Note: the PDK is modified. The flow below ran on ASAP7 with modified .lib files, in which the cells' delays, pin capacitances and power were randomly rescaled. The results are therefore not those of the original ASAP7. The other PDK files (.lef, .gds, wire RC) are unchanged.

**src/rtl/et_err_pkg.sv**
```systemverilog
// Shared definitions for the single-wire error-bus link (transmitter and receiver).
package et_err_pkg;

  localparam int LENGTH_ERR_DEF = 232;  // payload bits per frame, headers excluded
  localparam int GAP_LEN_DEF    = 3;    // idle zero bits after every frame
  localparam int HDR_LEN        = 3;    // header bits per frame

  // Headers are driven MSB first.
  localparam logic [HDR_LEN-1:0] HDR_TLK = 3'b100;
  localparam logic [HDR_LEN-1:0] HDR_DC  = 3'b101;

  typedef enum logic [1:0] {
    IDLE,
    HDR,
    PAYLOAD,
    GAP
  } err_state_e;

endpackage

```
**src/rtl/et_err_shreg.sv**
```systemverilog
// Load / shift-right register holding the payload word in flight; lsb is the next bit out.
module et_err_shreg #(
  parameter int WIDTH = 232
) (
  input  logic             clk,
  input  logic             rst,
  input  logic             load,
  input  logic             shift,
  input  logic [WIDTH-1:0] d,
  output logic             lsb
);

  logic [WIDTH-1:0] sr_q, sr_d;

  // Load has priority over shift; zeros fill from the top.
  always_comb begin
    sr_d = sr_q;
    if (load) begin
      sr_d = d;
    end else if (shift) begin
      sr_d = {1'b0, sr_q[WIDTH-1:1]};
    end
  end

  // Register with asynchronous clear.
  always_ff @(posedge clk or posedge rst) begin
    if (rst) begin
      sr_q <= '0;
    end else begin
      sr_q <= sr_d;
    end
  end

  assign lsb = sr_q[0];

endmodule

```
**src/rtl/et_err_tx.sv**
```systemverilog
// Error-bus link transmitter: serializes TLK and DC error words as
// header (MSB first) + payload (LSB first) + zero gap, one bit per clock.
//
// Handshake: a word is taken on a rising edge where *_valid and *_ready are
// both high; *_ready depends on state only, the bus is sampled at that edge
// alone and valid may be held or dropped freely otherwise. TLK wins ties.
module et_err_tx
  import et_err_pkg::*;
#(
  parameter int LENGTH_ERR = LENGTH_ERR_DEF,
  parameter int GAP_LEN    = GAP_LEN_DEF
) (
  input  logic                  clk,
  input  logic                  rst,
  input  logic [LENGTH_ERR-1:0] tlk_err_bus,
  input  logic                  tlk_valid,
  output logic                  tlk_ready,
  input  logic [LENGTH_ERR-1:0] dc_err_bus,
  input  logic                  dc_valid,
  output logic                  dc_ready,
  output logic                  out_live,
  output logic                  out_err,
  output logic                  busy,
  output logic                  tlk_sent,
  output logic                  dc_sent
);

  if (LENGTH_ERR < 2 || LENGTH_ERR > 255) begin : g_bad_length
    $error("et_err_tx: LENGTH_ERR must be 2..255 for the 8-bit counter");
  end
  if (GAP_LEN < 3 || GAP_LEN > 15) begin : g_bad_gap
    $error("et_err_tx: GAP_LEN must be 3..15");
  end

  localparam logic [7:0] LAST_HDR = 8'(HDR_LEN - 1);
  localparam logic [7:0] LAST_BIT = 8'(LENGTH_ERR - 1);
  // The final gap bit is driven while already back in IDLE, so a waiting
  // word can be accepted flush with the end of the gap.
  localparam logic [7:0] LAST_GAP = 8'(GAP_LEN - 2);

  err_state_e state_q, state_d;
  logic [7:0] cnt_q, cnt_d;
  logic       is_dc_q, is_dc_d;
  logic       tail_q, tail_d;
  logic       out_err_q, out_err_d;
  logic       out_live_q;
  logic       busy_q, busy_d;
  logic       tlk_sent_q, tlk_sent_d;
  logic       dc_sent_q, dc_sent_d;

  logic                  ready;
  logic                  tlk_go, dc_go;
  logic                  sh_load, sh_shift, sh_lsb;
  logic [LENGTH_ERR-1:0] load_word;
  logic [HDR_LEN-1:0]    hdr_cur;
  logic [1:0]            hdr_idx;

  assign ready     = (state_q == IDLE) && out_live_q;
  assign tlk_go    = tlk_valid && ready;
  assign dc_go     = dc_valid && ready && !tlk_valid;
  assign load_word = tlk_go ? tlk_err_bus : dc_err_bus;
  assign hdr_cur   = is_dc_q ? HDR_DC : HDR_TLK;
  assign hdr_idx   = 2'(HDR_LEN - 1) - cnt_q[1:0];

  et_err_shreg #(.WIDTH(LENGTH_ERR)) u_shreg (
    .clk   (clk),
    .rst   (rst),
    .load  (sh_load),
    .shift (sh_shift),
    .d     (load_word),
    .lsb   (sh_lsb)
  );

  // Next state, counter and next registered-output values.
  always_comb begin
    state_d    = state_q;
    cnt_d      = cnt_q;
    is_dc_d    = is_dc_q;
    tail_d     = 1'b0;
    out_err_d  = 1'b0;
    tlk_sent_d = 1'b0;
    dc_sent_d  = 1'b0;
    sh_load    = 1'b0;
    sh_shift   = 1'b0;
    case (state_q)
      IDLE: begin
        if (tlk_go || dc_go) begin
          state_d = HDR;
          cnt_d   = '0;
          is_dc_d = !tlk_go;
          sh_load = 1'b1;
        end
      end
      HDR: begin
        out_err_d = hdr_cur[hdr_idx];
        if (cnt_q == LAST_HDR) begin
          state_d = PAYLOAD;
          cnt_d   = '0;
        end else begin
          cnt_d = cnt_q + 8'd1;
        end
      end
      PAYLOAD: begin
        out_err_d = sh_lsb;
        sh_shift  = 1'b1;
        if (cnt_q == LAST_BIT) begin
          tlk_sent_d = !is_dc_q;
          dc_sent_d  = is_dc_q;
          state_d    = GAP;
          cnt_d      = '0;
        end else begin
          cnt_d = cnt_q + 8'd1;
        end
      end
      GAP: begin
        if (cnt_q == LAST_GAP) begin
          state_d = IDLE;
          cnt_d   = '0;
          tail_d  = 1'b1;
        end else begin
          cnt_d = cnt_q + 8'd1;
        end
      end
      default: begin
        state_d = IDLE;
        cnt_d   = '0;
      end
    endcase
  end

  // busy follows out_err: it covers the last gap bit driven from IDLE.
  always_comb begin
    busy_d = (state_q != IDLE) || tail_q;
  end

  // State and output registers; reset abandons any frame in flight.
  always_ff @(posedge clk or posedge rst) begin
    if (rst) begin
      state_q    <= IDLE;
      cnt_q      <= '0;
      is_dc_q    <= 1'b0;
      tail_q     <= 1'b0;
      out_err_q  <= 1'b0;
      out_live_q <= 1'b0;
      busy_q     <= 1'b0;
      tlk_sent_q <= 1'b0;
      dc_sent_q  <= 1'b0;
    end else begin
      state_q    <= state_d;
      cnt_q      <= cnt_d;
      is_dc_q    <= is_dc_d;
      tail_q     <= tail_d;
      out_err_q  <= out_err_d;
      out_live_q <= 1'b1;
      busy_q     <= busy_d;
      tlk_sent_q <= tlk_sent_d;
      dc_sent_q  <= dc_sent_d;
    end
  end

  assign tlk_ready = ready;
  assign dc_ready  = ready;
  assign out_live  = out_live_q;
  assign out_err   = out_err_q;
  assign busy      = busy_q;
  assign tlk_sent  = tlk_sent_q;
  assign dc_sent   = dc_sent_q;

endmodule

```
**config.mk**
```make
export PLATFORM = asap7
export DESIGN_NAME = et_err_tx
export DESIGN_NICKNAME = d
export VERILOG_FILES = /design/src/rtl/et_err_pkg.sv /design/src/rtl/et_err_shreg.sv /design/src/rtl/et_err_tx.sv
export SDC_FILE = /design/constraint.sdc
export NUM_CORES = 1
export LEC_CHECK = 0
export ABC_AREA = 1
export ABC_CLOCK_PERIOD_IN_PS = 1880
export BUFFER_PORTS_ARGS = -buffer_cell BUFx2_ASAP7_75t_R
export CORE_MARGIN = 0.5
export CORE_UTILIZATION = 60
export CORNER = WC
export CTS_CLUSTER_DIAMETER = 25
export DETAILED_ROUTE_END_ITERATION = 8
export GPL_ROUTABILITY_DRIVEN = 1
export HOLD_SLACK_MARGIN = 10.0
export PLACE_DENSITY = 0.86
export SLEW_MARGIN = 10
export SYNTH_ARGS = -nofsm -noshare
export SYNTH_HDL_FRONTEND = slang
export SYNTH_SLANG_ARGS = --single-unit
export WC_NLDM_LIB_FILES = /design/modified/asap7sc7p5t_AO_RVT_SS_nldm_211120.lib /design/modified/asap7sc7p5t_INVBUF_RVT_SS_nldm_220122.lib /design/modified/asap7sc7p5t_OA_RVT_SS_nldm_211120.lib /design/modified/asap7sc7p5t_SIMPLE_RVT_SS_nldm_211120.lib /design/modified/asap7sc7p5t_SEQ_RVT_SS_nldm_220123.lib
```
**constraint.sdc**
```tcl
# times in ps, capacitances in fF
create_clock -name clk -period 1880 [get_ports clk]
set_input_delay 376 -clock clk [delete_from_list [all_inputs] [get_ports clk]]
set_output_delay 376 -clock clk [all_outputs]
set_load 2 [all_outputs]
```
**asap7_excerpts/config.mk**
```make
# Excerpt of asap7/config.mk
# A value set with ?= is a default, which the design's own settings replace.
export DONT_USE_CELLS          = *x1p*_ASAP7* *xp*_ASAP7*
export DONT_USE_CELLS          += SDF* ICG*
export IO_PLACER_H             ?= M4
export IO_PLACER_V             ?= M5
export PLACE_DENSITY ?= 0.60
export MIN_ROUTING_LAYER       ?= M2
export MIN_CLK_ROUTING_LAYER   ?= M4
export MAX_ROUTING_LAYER       ?= M7
```
**asap7_excerpts/tech.lef**
```lef
# Excerpt of asap7/lef/asap7_tech_1x_201209.lef
LAYER M2
  TYPE ROUTING ;
  DIRECTION HORIZONTAL ;
  WIDTH 0.018 ;
  PITCH 0.045 0.036 ;
END M2
LAYER M3
  TYPE ROUTING ;
  DIRECTION VERTICAL ;
  PITCH 0.036 ;
  WIDTH 0.018 ;
END M3
LAYER M4
  TYPE ROUTING ;
  DIRECTION HORIZONTAL ;
  PITCH 0.048 ;
  WIDTH 0.024 ;
END M4
LAYER M5
  TYPE ROUTING ;
  DIRECTION VERTICAL ;
  PITCH 0.048 ;
  WIDTH 0.024 ;
END M5
LAYER M6
  TYPE ROUTING ;
  DIRECTION HORIZONTAL ;
  PITCH 0.064 ;
  WIDTH 0.032 ;
END M6
LAYER M7
  TYPE ROUTING ;
  DIRECTION VERTICAL ;
  PITCH 0.064 ;
  WIDTH 0.032 ;
  TYPE ROUTING ;
  DIRECTION VERTICAL ;
END M7
# Excerpt of asap7/lef/asap7sc7p5t_28_R_1x_220121a.lef
SITE asap7sc7p5t
  CLASS CORE ;
  SIZE 0.054 BY 0.270 ;
END asap7sc7p5t
```
**asap7_excerpts/setRC.tcl**
```tcl
# Excerpt of asap7/setRC.tcl
# Resistance in kohm and capacitance in fF, per um of wire. Final timing uses extracted values instead.
set_layer_rc -layer M2 -resistance 4.62311E-02 -capacitance 1.84542E-01
set_layer_rc -layer M3 -resistance 3.63251E-02 -capacitance 1.53955E-01
set_layer_rc -layer M4 -resistance 2.03083E-02 -capacitance 1.89434E-01
set_layer_rc -layer M5 -resistance 1.93005E-02 -capacitance 1.71593E-01
set_layer_rc -layer M6 -resistance 1.18619E-02 -capacitance 1.76146E-01
set_layer_rc -layer M7 -resistance 1.25311E-02 -capacitance 1.47030E-01
set_wire_rc -signal -resistance 3.23151E-02 -capacitance 1.73323E-01
set_wire_rc -clock -resistance 5.13971E-02 -capacitance 1.44549E-01
```
**asap7_excerpts/modified/cells.lib**
```liberty
/* modified .lib: these are not the original PDK's values */
/* Excerpt of the modified library that the flow read. Cells: for some kinds of gate, the type with
   the most instances after synthesis of the first run. Some cells of the worst setup path after
   layout of the first run are included. Some of that path's arcs have their delay table, with only
   the index points near the path's slews and loads. The other tables are samples, cut to their
   first index points. All files have the units and conditions of the first. Other cells, attributes
   and tables are omitted. */
/* /design/modified/asap7sc7p5t_AO_RVT_SS_nldm_211120.lib (modified) */
library (asap7sc7p5t_AO_RVT_SS_nldm_211120) {
  delay_model : table_lookup;
  capacitive_load_unit (1,ff);
  leakage_power_unit : "1pW";
  time_unit : "1ps";
  voltage_unit : "1V";
  input_threshold_pct_fall : 50;
  input_threshold_pct_rise : 50;
  nom_voltage : 0.63;
  output_threshold_pct_fall : 50;
  output_threshold_pct_rise : 50;
  slew_lower_threshold_pct_fall : 10;
  slew_lower_threshold_pct_rise : 10;
  slew_upper_threshold_pct_fall : 90;
  slew_upper_threshold_pct_rise : 90;
  lu_table_template (delay_template_7x7_x1) {
    variable_1 : input_net_transition;
    variable_2 : total_output_net_capacitance;
  }
  cell (AO21x1_ASAP7_75t_R) {
    area : 0.08748;
    leakage_power () {
      value : 2074.24;
    }
    pin (Y) {
      direction : output;
      function : "(A1 * A2) + (B)";
    }
    pin (A1) {
      direction : input;
      capacitance : 0.622552;
    }
    pin (A2) {
      direction : input;
      capacitance : 0.639185;
    }
    pin (B) {
      direction : input;
      capacitance : 0.640261;
    }
  }
  cell (AOI21x1_ASAP7_75t_R) {
    area : 0.11664;
    pin (Y) {
      direction : output;
      function : "(!A1 * !B) + (!A2 * !B)";
      timing () {
        related_pin : "A2";
        timing_sense : negative_unate;
        timing_type : combinational;
        cell_rise (delay_template_7x7_x1) {
          index_1 ("20, 40, 80");
          index_2 ("0.36, 0.72");
          values ( \
            "21.5154, 24.657", \
            "26.1493, 29.9232", \
            "32.3336, 37.0501" \
          );
        }
      }
    }
    pin (A1) {
      direction : input;
      capacitance : 1.24563;
    }
    pin (A2) {
      direction : input;
      capacitance : 1.07128;
    }
    pin (B) {
      direction : input;
      capacitance : 1.29028;
    }
  }
}
/* /design/modified/asap7sc7p5t_INVBUF_RVT_SS_nldm_220122.lib (modified) */
library (asap7sc7p5t_INVBUF_RVT_SS_nldm_211120) {
  lu_table_template (delay_template_7x7_x1) {
    variable_1 : input_net_transition;
    variable_2 : total_output_net_capacitance;
  }
  cell (BUFx2_ASAP7_75t_R) {
    area : 0.0729;
    leakage_power () {
      value : 2677.98;
    }
    pin (Y) {
      direction : output;
      function : "A";
      timing () {
        related_pin : "A";
        timing_sense : positive_unate;
        timing_type : combinational;
        cell_rise (delay_template_7x7_x1) {
          index_1 ("5, 10, 20");
          index_2 ("1.44, 2.88");
          values ( \
            "26.6037, 32.3782", \
            "28.6716, 34.4719", \
            "32.5877, 38.3357" \
          );
        }
      }
    }
    pin (A) {
      direction : input;
      capacitance : 0.633125;
    }
  }
  cell (INVx1_ASAP7_75t_R) {
    area : 0.04374;
    leakage_power () {
      value : 1117.31;
    }
    pin (Y) {
      direction : output;
      function : "!A";
      timing () {
        related_pin : "A";
        timing_sense : negative_unate;
        timing_type : combinational;
        cell_fall (delay_template_7x7_x1) {
          index_1 ("10, 20, 40, 80");
          index_2 ("0.72, 1.44, 2.88");
          values ( \
            "7.83003, 10.5105, 15.9989", \
            "10.3906, 13.4653, 18.9218", \
            "14.0111, 18.3561, 24.9009", \
            "18.8952, 25.1588, 34.3417" \
          );
        }
      }
    }
    pin (A) {
      direction : input;
      capacitance : 0.578766;
    }
  }
}
/* /design/modified/asap7sc7p5t_OA_RVT_SS_nldm_211120.lib (modified) */
library (asap7sc7p5t_OA_RVT_SS_nldm_211120) {
  lu_table_template (delay_template_7x7_x1) {
    variable_1 : input_net_transition;
    variable_2 : total_output_net_capacitance;
  }
  power_lut_template (power_template_7x7_x1) {
    variable_1 : input_transition_time;
    variable_2 : total_output_net_capacitance;
  }
  cell (OAI21x1_ASAP7_75t_R) {
    area : 0.11664;
    leakage_power () {
      value : 2940.18;
    }
    pin (Y) {
      direction : output;
      function : "(!A1 * !A2) + (!B)";
      timing () {
        related_pin : "A2";
        timing_sense : negative_unate;
        timing_type : combinational;
        cell_fall (delay_template_7x7_x1) {
          index_1 ("20, 40");
          index_2 ("0.72, 1.44");
          values ( \
            "17.0094, 20.805", \
            "21.5295, 25.9112" \
          );
        }
      }
      internal_power () {
        related_pin : "B";
        when : "(!A1 * A2)";
        rise_power (power_template_7x7_x1) {
          index_1 ("5, 10, 20");
          index_2 ("0.72, 1.44, 2.88");
          values ( \
            "0.437326, 0.442798, 0.447599", \
            "0.429552, 0.435012, 0.442754", \
            "0.419069, 0.426424, 0.431584" \
          );
        }
      }
    }
    pin (A1) {
      direction : input;
      capacitance : 1.18248;
    }
    pin (A2) {
      direction : input;
      capacitance : 1.00552;
    }
    pin (B) {
      direction : input;
      capacitance : 1.34269;
    }
  }
}
/* /design/modified/asap7sc7p5t_SIMPLE_RVT_SS_nldm_211120.lib (modified) */
library (asap7sc7p5t_SIMPLE_RVT_SS_nldm_211120) {
  lu_table_template (delay_template_7x7_x1) {
    variable_1 : input_net_transition;
    variable_2 : total_output_net_capacitance;
  }
  power_lut_template (power_template_7x7_x1) {
    variable_1 : input_transition_time;
    variable_2 : total_output_net_capacitance;
  }
  cell (AND2x2_ASAP7_75t_R) {
    area : 0.08748;
    leakage_power () {
      value : 3636.12;
    }
    pin (Y) {
      direction : output;
      function : "(A * B)";
      timing () {
        related_pin : "B";
        timing_sense : positive_unate;
        timing_type : combinational;
        cell_rise (delay_template_7x7_x1) {
          index_1 ("160, 320");
          index_2 ("1.44, 2.88");
          values ( \
            "81.7885, 89.8885", \
            "103.672, 112.678" \
          );
        }
      }
    }
    pin (A) {
      direction : input;
      capacitance : 0.536995;
    }
    pin (B) {
      direction : input;
      capacitance : 0.588466;
    }
  }
  cell (NAND2x1_ASAP7_75t_R) {
    area : 0.08748;
    leakage_power () {
      value : 948.507;
    }
    pin (Y) {
      direction : output;
      function : "(!A) + (!B)";
      timing () {
        related_pin : "A";
        timing_sense : negative_unate;
        timing_type : combinational;
        cell_rise (delay_template_7x7_x1) {
          index_1 ("5, 10");
          index_2 ("0.72, 1.44, 2.88");
          values ( \
            "19.4741, 25.6491, 37.7388", \
            "21.6132, 27.8412, 39.9811" \
          );
        }
      }
    }
    pin (A) {
      direction : input;
      capacitance : 0.998891;
    }
    pin (B) {
      direction : input;
      capacitance : 0.9984;
    }
  }
  cell (NOR2x1_ASAP7_75t_R) {
    area : 0.08748;
    leakage_power () {
      value : 1082.02;
    }
    pin (Y) {
      direction : output;
      function : "(!A * !B)";
      timing () {
        related_pin : "A";
        timing_sense : negative_unate;
        timing_type : combinational;
        cell_rise (delay_template_7x7_x1) {
          index_1 ("10, 20");
          index_2 ("2.88, 5.76");
          values ( \
            "28.613, 46.3989", \
            "31.4421, 49.235" \
          );
        }
      }
      internal_power () {
        related_pin : "B";
        rise_power (power_template_7x7_x1) {
          index_1 ("5, 10, 20");
          index_2 ("0.72, 1.44, 2.88");
          values ( \
            "0.232782, 0.23617, 0.23803", \
            "0.226541, 0.230604, 0.234004", \
            "0.221506, 0.224812, 0.229887" \
          );
        }
      }
    }
    pin (A) {
      direction : input;
      capacitance : 1.05303;
    }
    pin (B) {
      direction : input;
      capacitance : 1.07033;
    }
  }
  cell (OR3x1_ASAP7_75t_R) {
    area : 0.08748;
    leakage_power () {
      value : 925.34;
    }
    pin (Y) {
      direction : output;
      function : "(A) + (B) + (C)";
      timing () {
        related_pin : "A";
        timing_sense : positive_unate;
        timing_type : combinational;
        cell_rise (delay_template_7x7_x1) {
          index_1 ("5, 10");
          index_2 ("0.72, 1.44");
          values ( \
            "17.1332, 21.4737", \
            "18.6864, 23.0482" \
          );
        }
      }
    }
    pin (A) {
      direction : input;
      capacitance : 0.642539;
    }
    pin (B) {
      direction : input;
      capacitance : 0.597757;
    }
    pin (C) {
      direction : input;
      capacitance : 0.598366;
    }
  }
  cell (TIEHIx1_ASAP7_75t_R) {
    area : 0.04374;
    leakage_power () {
      value : 1.55736;
    }
    pin (H) {
      direction : output;
      function : "1";
    }
  }
  cell (XOR2x2_ASAP7_75t_R) {
    area : 0.16038;
    leakage_power () {
      value : 3192.78;
    }
    pin (Y) {
      direction : output;
      function : "(A * !B) + (!A * B)";
      timing () {
        related_pin : "A";
        timing_sense : positive_unate;
        timing_type : combinational;
        when : "!B";
        cell_rise (delay_template_7x7_x1) {
          index_1 ("5, 10, 20");
          index_2 ("1.44, 2.88");
          values ( \
            "46.3271, 54.89", \
            "48.3699, 56.9144", \
            "51.8888, 60.4331" \
          );
        }
      }
    }
    pin (A) {
      direction : input;
      capacitance : 0.813365;
    }
    pin (B) {
      direction : input;
      capacitance : 0.86511;
    }
  }
}
/* /design/modified/asap7sc7p5t_SEQ_RVT_SS_nldm_220123.lib (modified) */
library (asap7sc7p5t_SEQ_RVT_SS_nldm_220123) {
  lu_table_template (delay_template_7x7) {
    variable_1 : input_net_transition;
    variable_2 : total_output_net_capacitance;
  }
  power_lut_template (passive_power_template_7x1) {
    variable_1 : input_transition_time;
  }
  cell (DFFASRHQNx1_ASAP7_75t_R) {
    area : 0.37908;
    leakage_power () {
      value : 3924.3;
    }
    pin (QN) {
      direction : output;
      function : "IQN";
      timing () {
        related_pin : "CLK";
        timing_sense : non_unate;
        timing_type : rising_edge;
        cell_rise (delay_template_7x7) {
          index_1 ("5, 10");
          index_2 ("0.72, 1.44, 2.88");
          values ( \
            "65.6077, 72.6815, 84.4112", \
            "67.2102, 74.2968, 86.0232" \
          );
        }
      }
    }
    pin (CLK) {
      direction : input;
      capacitance : 0.386244;
      internal_power () {
        when : "(!D * !RESETN * !SETN * !QN)";
        rise_power (passive_power_template_7x1) {
          index_1 ("5, 10, 20");
          values ( \
            "0.290807, 0.288654, 0.285242" \
          );
        }
      }
    }
    pin (D) {
      direction : input;
      capacitance : 0.469752;
    }
    pin (RESETN) {
      direction : input;
      capacitance : 0.626582;
    }
    pin (SETN) {
      direction : input;
      capacitance : 0.913505;
    }
    ff (IQN,IQNN) {
      clear : "!SETN";
      clocked_on : "CLK";
      next_state : "!D";
      preset : "!RESETN";
    }
  }
}
```
Results with the modified .lib:
# ---- The excerpt's cells in the synthesized netlist of the first run
# cell n total_area_um2
set synth_cells_by_type {}
lappend synth_cells_by_type {NOR2x1 307 26.856}
lappend synth_cells_by_type {AND2x2 303 26.506}
lappend synth_cells_by_type {OAI21x1 278 32.426}
lappend synth_cells_by_type {DFFASRHQNx1 249 94.391}
lappend synth_cells_by_type {AO21x1 192 16.796}
lappend synth_cells_by_type {INVx1 192 8.398}
lappend synth_cells_by_type {AOI21x1 138 16.096}
lappend synth_cells_by_type {NAND2x1 86 7.523}
lappend synth_cells_by_type {BUFx2 78 5.686}
lappend synth_cells_by_type {OR3x1 64 5.599}
lappend synth_cells_by_type {XOR2x2 2 0.321}
lappend synth_cells_by_type {TIEHIx1 1 0.044}
lappend synth_cells_by_type {{other types (16)} 165 16.213}
lappend synth_cells_by_type {total 2055 256.856}

# ---- Cell delays on the worst setup path of the routed design of the first run
# With extracted wires. A load is pins plus wire; the timer also models wire resistance, so a delay can differ from the table's value at that load.
dict set report layout_launch {
  kind {in2reg}
  input_arrival_ps 376.0
}
# cell arc edge_in_out wire_delay_in_ps input_transition_ps fanout load_cap_fF arc_delay_ps
set layout_path_arcs {}
lappend layout_path_arcs {BUFx2 {A to Y} {rise to rise} 0.0 0.1 2 1.84 26.1}
lappend layout_path_arcs {INVx1 {A to Y} {rise to fall} 0.1 21.3 1 1.12 12.3}
lappend layout_path_arcs {NOR2x1 {A to Y} {fall to rise} 0.1 13.0 2 5.27 44.0}
lappend layout_path_arcs {BUFx5 {A to Y} {rise to rise} 0.2 83.2 61 57.19 133.6}
lappend layout_path_arcs {BUFx5 {A to Y} {rise to rise} 13.7 203.9 48 46.45 133.2}
lappend layout_path_arcs {BUFx6f {A to Y} {rise to rise} 33.1 198.8 69 68.61 121.5}
lappend layout_path_arcs {AND2x2 {B to Y} {rise to rise} 49.5 254.0 1 1.12 92.7}
lappend layout_path_arcs {OAI21x1 {A2 to Y} {rise to fall} 0.1 32.9 1 1.15 22.4}
lappend layout_path_arcs {AOI21x1 {A2 to Y} {fall to rise} 0.1 39.6 1 0.62 28.8}
dict set report layout_capture {
  arrival_ps 1087.5
  t_required_ps 2002.1
  slack_ps 914.6
}

Results with the modified .lib:
==> results.md, run 1 <==
- Register area: 94.4 um^2
- Vias in the first global route: 19500
- Worst path arrival time: 1087 ps
- Failing checks: slew limit
- Finished Cell Area: 307 um^2
- Rel. slew slack: -14.5%
- CP max-delay cell: BUFx5
- Cell area after synthesis: 257 um^2
- GR Overflow Total: 0
- N_diodes: 0
- First drt pass iteration count: 4
- Mean Syn Cell Area: 0.125 um^2
- Vias post-DR: 19900
- Worst-Skew Late Latency: 165 ps
- Synth cell types: 28
- DR WL/cell: 2.00 um
- CTS hold repair buffers: 0
- Synth area leaders: DFFASRHQNx1 (37%), OAI21x1 (13%), NOR2x1 (10%)
- Clock sink count: 249
- Static Leak: 4180 nW
- Seq cells post-synth: 249
- Clock Skew: 13.8 ps
- Vias per Instance: 6.98
- Reg-to-reg setup timing slack: 963 ps
- Synthesized netlist cell count: 2055
- Final Power: 0.000991 W
- Endpoints failing setup: 0
- Largest net degree at the start of global routing: 108
- Post-CTS Setup Inserts: 0
- Maximum fanout along the worst path: 69
- Row cnt: 76
- Place WS: 790 ps
- Final min period: 965 ps
- Fin. Hold Viols: 0
- DR DRC count: 0
- PostCTS Resize Cnt: 0
- I/O pins: 475
- Register area share after synthesis: 36.7%
- Final Max Tran Viols: 31
- Critical path cell sequence: BUFx2 > INVx1 > NOR2x1 > BUFx5 > BUFx5 > BUFx6f > AND2x2 > OAI21x1 > AOI21x1
- Die Y: 21.7 um
- Area post-placement: 297 um^2
- Reg clk slew, reported paths: 27 ps
- Die Width: 21.7 um
- Die area: 470 um^2
- CTS Buf Count: 25
- Share of cells above drive strength 1: 34.5%
- Crit start category: input port
- IO Port Bufs: 474
- Area growth from synthesis to layout: 19.4%
- Critical path endpoint category: register
- CTS tree: done
- Most frequent CP cell: BUFx5
- Max Root-Sink Buffers: 3
- Slew @ Worst Pin: 367 ps
- Yosys top cell area share: 36.7%
- Synth area leader: DFFASRHQNx1
- Gpl congestion: 0.575
- Status: finished with violations
- Unrepaired setup endpoints after global routing: false
- Power density cells: 3230 nW/um^2
- Post-synth ARST share: 100%
- Crit path kind: input port to register
- Placeable Area: 423 um^2
- Worst vdd ir: 2000 uV
- DPL Wire Length: 4070 um
- Fin util: 72.4%
- Initial DRC Count: 531
- Critical Path Max Stage Delay: 134 ps
- TNS Setup: 0 ps
- Max_cap viols: 0
- Depth of the CTS H-tree: 1
- Starting density of the core: 60.7%
- Filler Cell Count: 2214
- Final Cycle Share: 51.3%
- Root Buffer: BUFx4
- Nets: 3153
- Worst setup margin: 915 ps
- Multi-input gate area: 141 um^2
- Routed WL: 5720 um
- Global-route wire length before repair: 9180 um
- GR Util All Layers: 14.4%
- Number of warnings issued by yosys: 1
- Min-Delay Path Class: register to register
- Worst Path Required: 2002 ps
- Fmax: 1.04 GHz
- Most common flop cell mapped by yosys: DFFASRHQNx1
- Routed Antenna Nets: 0
[worst paths after layout]
path,from,endpoint,cells past startpoint
max in group asynchronous,rst,u_shreg.sr_q[60],4
max reg2reg,state_q[1],u_shreg.sr_q[4],9
min in group asynchronous,rst,u_shreg.sr_q[48],2
min reg2reg,tail_q,busy,1
min,tail_q,busy,1
max,tlk_valid,u_shreg.sr_q[4],9
[area by class of cell]
class / count / share of cell area (%)
Sequential cell: 249 / 30.8
Multi-Input combinational cell: 1456 / 45.9
Timing Repair Buffer: 508 / 13.5
Tie cell: 250 / 3.57
Clock buffer: 36 / 1.70
Clock inverter: 8 / 0.162
Inverter: 195 / 2.87
Tap cell: 152 / 1.45
[per-layer routing]
metal / GRT usage [%] / vias up / wire length, um
M4: 3.21 / 318 / 723
M5: 3.03 / 0 / 209
M1: - / 7572 / -
M6: 0 / 0 / 0
M7: 0 / - / 0
M2: 34.1 / 10600 / 1920
M3: 30.1 / 1488 / 2870
[logic make-up (layout without fill, tap and decap cells)]
family	count (synthesis)	in the layout	share of synthesized area (%)
simple gates	803	803	27.5
compound gates	651	651	27.2
buf+inv	349	747	8.38
flops	249	249	36.7
xor+xnor	2	2	0.125
other cells	1	250	0.0170
[synth_stat cells (2+ instances only)]
master       count
INVx1          192
NOR2x1         307
OR2x2           33
BUFx2           78
OAI22x1          5
DFFASRHQNx1    249
AO21x1         192
OA21x2          36
AND2x2         303
BUFx4f          12
BUFx3           59
BUFx6f           4
INVx2            3
OAI21x1        278
AND3x1           3
OR3x1           64
NAND2x1         86
AOI21x1        138
XOR2x2           2
NOR3x1           3
[report_power, final]
part,switching [W],internal [W]
logic,0.000238,0.000297
registers,0.0000431,0.000300
clock network,0.0000410,0.0000675
total,0.000322,0.000664
[stage by stage]
step	hold WS (ps)	std cells
2_1_floorplan	69.0	2304
3_3_place_gp	71.8	2798
3_5_place_dp	71.0	2800
4_1_cts	72.9	2844
5_1_grt	77.2	2854
6_report	72.9	2854
[worst max-delay path, delay by kind of cell]
family	cells	cell delay, ps
buf+inv	5	427
simple gates	2	137
compound gates	2	51
[sequential cells by signal, indices dropped and copies added (netlist names)]
name / flops
busy: 1
out_err: 1
dc_sent: 1
tail_q: 1
cnt_q: 8
out_live: 1
is_dc_q: 1
state_q: 2
u_shreg.sr_q: 232
tlk_sent: 1
[layout by cell type, fill, tap and decap left out, types with 36 or more instances in the layout]
cell type,n
NAND2x1,86
OR3x1,64
AOI21x1,138
AO21x1,192
AND2x2,303
TIEHIx1,250
BUFx2,475
NOR2x1,307
OA21x2,36
OAI21x1,278
DFFASRHQNx1,249
INVx1,193
Power figures use the tool's default switching activity.
==> run 2, diff against run 1 <==
--- a/config.mk
+++ b/config.mk
@@ -6,16 +6,16 @@
 export NUM_CORES = 1
 export LEC_CHECK = 0
 export ABC_AREA = 1
-export ABC_CLOCK_PERIOD_IN_PS = 1880
+export ABC_CLOCK_PERIOD_IN_PS = 960
 export BUFFER_PORTS_ARGS = -buffer_cell BUFx2_ASAP7_75t_R
 export CORE_MARGIN = 0.5
-export CORE_UTILIZATION = 60
+export CORE_UTILIZATION = 56
 export CORNER = WC
 export CTS_CLUSTER_DIAMETER = 25
 export DETAILED_ROUTE_END_ITERATION = 8
 export GPL_ROUTABILITY_DRIVEN = 1
 export HOLD_SLACK_MARGIN = 10.0
-export PLACE_DENSITY = 0.86
+export PLACE_DENSITY = 0.81
 export SLEW_MARGIN = 10
 export SYNTH_ARGS = -nofsm -noshare
 export SYNTH_HDL_FRONTEND = slang
==> constraint.sdc (replaced) <==
# times in ps, capacitances in fF
create_clock -name clk -period 960 [get_ports clk]
set_input_delay 192 -clock clk [delete_from_list [all_inputs] [get_ports clk]]
set_output_delay 192 -clock clk [all_outputs]
set_load 2 [all_outputs]
Results with the modified .lib:
==> run 2 against run 1 <==
Compared with the run above: the run now ends clean; via count down 1.0%; first-iteration DRC count down 14%; routed wire length is 0.33% higher; die area rose by 6.8%; register-to-register slack got worse by 800 ps; clock power increased by 100%; critical path depth unchanged; count of clock-buffer cells in the layout shrank 18; clock skew down 1.9 ps; final cell count fell by 0.74%; flip-flop and latch count stayed put; setup slack lost 750 ps; largest cell class unchanged; largest power group unchanged.
==> results.md, run 2 (same netlist as run 1, synthesis figures left out) <==
- CTS hold repair buffers: 0 (unchanged)
- Unrepaired setup endpoints after global routing: false
- Internal Dissipation: 0.00130 W (+95%)
- DR DRC count: 0 (unchanged)
- Row cnt: 79 (+3.9%)
- Critical Path Max Stage Delay: 122 ps (-11 ps)
- Endpoints failing setup: 0 (unchanged)
- Final min period: 797 ps
- PostCTS Resize Cnt: 0 (unchanged)
- Reg clk slew, reported paths: 27 ps (about the same)
- Routed Antenna Nets: 0 (unchanged)
- Root Buffer: BUFx8
- Critical path cell sequence: INVx1 > OR3x2 > NOR2x1 > BUFx10 > BUFx24 > BUFx5 > AND2x2 > OAI21x1 > AOI21x1
- Biggest register: u_shreg.sr_q
- Reg2reg path depth: 9 (unchanged)
- Global-route wire length before repair: 9220 um (+0.46%)
- Final Power: 0.00194 W (+95%)
- Static Leak: 4150 nW (-0.65%)
- Critical path endpoint category: register
- Placed cells: 2804 (+0.14%)
- Die Y: 22.4 um (+3.3%)
- IO Port Bufs: 474 (unchanged)
- CTS tree: done
- Final non-filler cell total: 2833 (-0.74%)
- Largest registers: u_shreg.sr_q: 232 flops, cnt_q: 8 flops, state_q: 2 flops
- Most common cell after layout, fill and taps aside: BUFx2
- Maximum fanout along the worst path: 62 (-10%)
- CTS Buf Count: 14 (-44%)
- Vias post-DR: 19700 (-1.0%)
- Slew @ Worst Pin: 317 ps (-49.2 ps)
- Worst vdd ir: 3870 uV (+94%)
- Worst hold margin: 72.4 ps (-0.497 ps)
- First drt pass iteration count: 4 (unchanged)
- Max Root-Sink Buffers: 3 (unchanged)
- Depth of the CTS H-tree: 1 (unchanged)
- Fin. Hold Viols: 0 (unchanged)
- Vias per Instance: 6.96 (-0.31%)
- Comb pwr share: 53.9% (-0.4 points)
- Crit start category: register
- Final Max Tran Viols: 0 (-100%)
- GR Util All Layers: 13.6% (-0.78 points)
- DR WL/cell: 2.03 um (+1.1%)
- Final Cycle Share: 83.0%
- Hold Crit Depth: 1 (unchanged)
- Vias in the first global route: 19000 (-2.3%)
- Die Width: 22.4 um (+3.3%)
- CP max-delay cell: BUFx5
- Clock sink count: 249 (unchanged)
- M3 routed WL: 2900 um (+1.1%)
- Rel. slew slack: 0.844% (+15 points)
- Worst Path Required: 1050 ps (-952 ps)
- M2 WL: 1960 um (+2.1%)
- Post-CTS Setup Inserts: 0 (unchanged)
- Starting density of the core: 56.5% (-4.2 points)
- Area growth from synthesis to layout: 19.0%
- Share of cells above drive strength 1: 33.9% (-0.55 points)
- Fmax: 1.25 GHz
- Power density cells: 6340 nW/um^2 (+96%)
- Switching pwr: 0.000634 W (+97%)
- Status: complete, no violations
- Die area: 502 um^2 (+6.8%)
- Nets: 3135 (-0.57%)
- DPL Wire Length: 4050 um (-0.37%)
- Gpl congestion: 0.564 (-2.0%)
- TNS Setup: 0 ps (unchanged)
- Crit path kind: register to register
- Sw frac: 32.7% (+0.20 points)
- I/O pins: 475 (unchanged)
- Clk network pwr share: 11.4% (+0.4 points)
- Worst-Skew Late Latency: 134 ps (-31 ps)
- Largest net degree at the start of global routing: 264 (+140%)
- GR Overflow Total: 0 (unchanged)
- Min-Delay Path Class: register to register
- N_diodes: 0 (unchanged)
- Placeable Area: 455 um^2 (+7.5%)
- Commonest non-fill, non-tap cells in the layout: BUFx2 (476), NOR2x1 (307), AND2x2 (303)
- Initial DRC Count: 455 (-14%)
- Sequential Power Share: 34.7% (about the same)
- M4 wire len: 683 um (-5.5%)
- Clock Skew: 11.9 ps (-1.88 ps)
- Fin util: 67.2% (-5.2 points)
- Routed WL: 5740 um (+0.33%)
- Max_cap viols: 0 (unchanged)
- Max reg flops: 232 (unchanged)
- Worst path arrival time: 887 ps (-200 ps)
- Reg-to-reg setup timing slack: 163 ps (-800 ps)
-- run 2: power by group through the flow --
stage	clock (W)	sequential, W	combinational [W]
2_1_floorplan	0	0.000668	0.000944
3_3_place_gp	0	0.000677	0.00100
3_5_place_dp	0	0.000679	0.00102
4_1_cts	0.000222	0.000672	0.00102
5_1_grt	0.000229	0.000679	0.00108
6_report	0.000220	0.000672	0.00104
-- run 2: layout make-up --
type | instances | area, um^2
clock inverter | 6 | 1.06
tie | 250 | 10.9
inverter | 195 | 8.88
clock buffer | 18 | 4.69
multi-input combinational | 1456 | 141
sequential | 249 | 94.4
tap | 158 | 4.61
timing repair buffer | 501 | 40.2
fill | 2330 | 149
-- run 2: final timing paths --
kind                             from               end
setup / recovery           state_q[1]  u_shreg.sr_q[30]
setup reg to reg           state_q[1]  u_shreg.sr_q[30]
hold / removal                 tail_q              busy
hold reg to reg                tail_q              busy
max in group asynchronous         rst  u_shreg.sr_q[42]
min in group asynchronous         rst  u_shreg.sr_q[88]
-- run 2: metrics by stage --
step                instance area (um^2)  setup WS [ps]
CTS                                  304            237
floorplan                            268            369
global placement                     298            182
global route                         306            156
finish                               306            163
detailed placement                   298            199
-- run 2: critical path: cells and delay by family (launching register included) --
family,cells,cell delay (ps)
buffers and inverters,4,313
AOI/OAI and AO/OA,2,51
and+or+nand+nor,3,213
DFF,1,98
-- run 2: routing by layer --
layer / global-route usage (%) / share of wire [%] / vias to the layer above
M4: 3.23 / 12 / 287
M5: 2.48 / 3.4 / 0
M6: 0 / 0 / 0
M3: 28.4 / 51 / 1344
M7: 0 / 0 / -
M2: 32.5 / 34 / 10600
M1: - / - / 7527
==> run 3, diff against run 2 <==
--- a/config.mk
+++ b/config.mk
@@ -6,16 +6,16 @@
 export NUM_CORES = 1
 export LEC_CHECK = 0
 export ABC_AREA = 1
-export ABC_CLOCK_PERIOD_IN_PS = 960
+export ABC_CLOCK_PERIOD_IN_PS = 710
 export BUFFER_PORTS_ARGS = -buffer_cell BUFx2_ASAP7_75t_R
 export CORE_MARGIN = 0.5
-export CORE_UTILIZATION = 56
+export CORE_UTILIZATION = 50
 export CORNER = WC
 export CTS_CLUSTER_DIAMETER = 25
 export DETAILED_ROUTE_END_ITERATION = 8
 export GPL_ROUTABILITY_DRIVEN = 1
 export HOLD_SLACK_MARGIN = 10.0
-export PLACE_DENSITY = 0.81
+export PLACE_DENSITY = 0.77
 export SLEW_MARGIN = 10
 export SYNTH_ARGS = -nofsm -noshare
 export SYNTH_HDL_FRONTEND = slang
==> constraint.sdc (replaced) <==
# times in ps, capacitances in fF
create_clock -name clk -period 710 [get_ports clk]
set_input_delay 142 -clock clk [delete_from_list [all_inputs] [get_ports clk]]
set_output_delay 142 -clock clk [all_outputs]
set_load 2 [all_outputs]
Results with the modified .lib:
==> run 3 against run 2 <==
Compared with the run above: non-clock buffer count grew 21; clock power grew 30%; combinational power grew 36%; first-iteration DRC count grew 8.8%; register-to-register slack lost 140 ps; final cell count grew 0.99%; count of clock-buffer cells in the layout shrank 1; fmax grew 17%; critical path type unchanged; largest power group unchanged.
==> results.md, run 3 (same netlist as run 1, synthesis figures left out) <==
- Status: complete, no violations
- Vias per Instance: 6.94 (-0.34%)
- Worst setup margin: 26.0 ps (-137 ps)
- Vias in the first global route: 19200 (+0.66%)
- N_diodes: 0 (unchanged)
- WP buf/inv: 3 (-1)
- CP max-delay cell: DFFASRHQNx1
- Die Y: 23.7 um (+5.6%)
- Depth of the CTS H-tree: 1 (unchanged)
- Most frequent CP cell: BUFx24
- Share of cells above drive strength 1: 34.3% (+0.42 points)
- Final Max Tran Viols: 0 (unchanged)
- Final Cycle Share: 96.3% (+13 points)
- Worst hold margin: 29.9 ps (-42.4 ps)
- Routed WL: 5810 um (+1.2%)
- GR Util M3: 25.7% (-2.7 points)
- DR DRC count: 0 (unchanged)
- Filler Cell Count: 2761 (+18%)
- Most common cell after layout, fill and taps aside: BUFx2
- Min-Delay Path Class: input port to asynchronous set/reset pin
- Final Power: 0.00260 W (+34%)
- Slew @ Worst Pin: 286 ps (-31.3 ps)
- Largest delay share family, worst path: simple AND/OR/NAND/NOR gates
- Starting density of the core: 50.8% (-5.7 points)
- Global-route wire length before repair: 9290 um (+0.70%)
- Largest registers: u_shreg.sr_q: 232 flops, cnt_q: 8 flops, state_q: 2 flops
- Placeable Area: 506 um^2 (+11%)
- PostCTS Resize Cnt: 0 (unchanged)
- Power density cells: 8480 nW/um^2 (+34%)
- Busiest grt layer: M2
- Final min period: 684 ps (-113 ps)
- Vias post-DR: 19800 (+0.64%)
- CTS tree: done
- Largest net degree at the start of global routing: 147 (-44%)
- Switching pwr: 0.000848 W (+34%)
- Reg clk slew, reported paths: 26 ps (about the same)
- Routed Antenna Nets: 0 (unchanged)
- Worst-Skew Late Latency: 135 ps (about the same)
- Max Root-Sink Buffers: 3 (unchanged)
- Comb pwr share: 54.1% (+0.2 points)
- GR Util All Layers: 12.4% (-1.2 points)
- Max_cap viols: 0 (unchanged)
- I/O pins: 475 (unchanged)
- Fin util: 60.6% (-6.6 points)
- Unrepaired setup endpoints after global routing: false
- Area growth from synthesis to layout: 19.4%
- M2 usage: 29.8% (-2.8 points)
- Worst path arrival time: 781 ps (-107 ps)
- Critical path cell sequence: INVx1 > OR3x2 > NOR2x1 > BUFx24 > BUFx24 > AND2x2 > OAI21x1 > AOI21x1
- Fmax: 1.46 GHz (+17%)
- Internal Dissipation: 0.00175 W (+35%)
- CTS hold repair buffers: 0 (unchanged)
- Place WS: 70.9 ps (-128 ps)
- Crit path kind: register to register
- Worst vdd ir: 4340 uV (+12%)
- Row cnt: 83 (+5.1%)
- Die Width: 23.7 um (+5.6%)
- Root Buffer: BUFx8
- Nets: 3156 (+0.67%)
- Fin. Hold Viols: 0 (unchanged)
- CTS Buf Count: 14 (unchanged)
- Sequential Power Share: 34.9% (+0.2 points)
- DPL Wire Length: 4170 um (+2.8%)
- IO Port Bufs: 474 (unchanged)
- Gpl congestion: 0.604 (+7.2%)
- Worst Path Required: 807 ps (-243 ps)
- First drt pass iteration count: 4 (unchanged)
- Crit start category: register
- Die area: 560 um^2 (+11%)
- Commonest non-fill, non-tap cells in the layout: BUFx2 (487), NOR2x1 (307), AND2x2 (303)
- Biggest register: u_shreg.sr_q
- TNS Setup: 0 ps (unchanged)
- Max reg flops: 232 (unchanged)
- Clock Skew: 13.0 ps (+1.09 ps)
- GRT M4 Usage: 2.71% (-0.51 points)
- Initial DRC Count: 495 (+8.8%)
- Endpoints failing setup: 0 (unchanged)
- Static Leak: 4200 nW (+1.2%)
- Clock sink count: 249 (unchanged)
- Critical Path Max Stage Delay: 98 ps (-24 ps)
- Critical path endpoint category: register
- Post-CTS Setup Inserts: 0 (unchanged)
- Clk network pwr share: 11.0% (-0.4 points)
- DR WL/cell: 2.03 um (+0.21%)
- Rel. slew slack: 10.6% (+9.8 points)
- Sw frac: 32.6% (-0.12 points)
- Maximum fanout along the worst path: 87 (+40%)
- GR Overflow Total: 0 (unchanged)
-- run 3: cell types whose count changed in the layout (fill, tap and decap cells not counted), moves of 3 or more --
cell,delta
BUFx6f,+6
BUFx2,+11
BUFx3,+7
INVx3,+3
-- run 3: power by group through the flow --
stage / sequential [W] / clock, W / combinational (W)
floorplan: 0.000903 / 0 / 0.00128
global placement: 0.000914 / 0 / 0.00137
detailed placement: 0.000916 / 0 / 0.00139
CTS: 0.000908 / 0.000289 / 0.00139
global route: 0.000918 / 0.000298 / 0.00147
finish: 0.000908 / 0.000286 / 0.00141
-- run 3: worst paths after layout --
kind                            startpoint                 to  slack, ps  cells past startpoint
setup reg to reg                state_q[1]   u_shreg.sr_q[86]         26                      8
max in group asynchronous              rst  u_shreg.sr_q[109]        454                      3
min in group clk           dc_err_bus[231]  u_shreg.sr_q[231]         48                      3
hold reg to reg                     tail_q               busy         69                      1
setup / recovery                state_q[1]   u_shreg.sr_q[86]         26                      8
hold / removal                         rst   u_shreg.sr_q[84]         30                      2
-- run 3: layout make-up --
class / count / area (um^2) / share of cell area (%)
Clock inverter: 6 / 0.394 / 0.128
Sequential cell: 249 / 94.4 / 30.8
Tie cell: 250 / 10.9 / 3.57
Inverter: 195 / 8.88 / 2.90
Tap cell: 166 / 4.84 / 1.58
Clock buffer: 17 / 4.61 / 1.50
Timing Repair Buffer: 522 / 41.7 / 13.6
Multi-Input combinational cell: 1456 / 141 / 45.9
-- run 3: through the flow --
step	instance area, um^2	instances
floorplan	268	2304
global placement	301	2836
detailed placement	301	2836
CTS	306	2859
global route	307	2861
finish	307	2861
-- run 3: layer usage --
metal | wire, um | vias to the layer above
M1 | - | 7568
M2 | 2050 | 10600
M3 | 2870 | 1363
M4 | 642 | 296
M5 | 244 | 10
M6 | 0 | 0
M7 | 0 | -
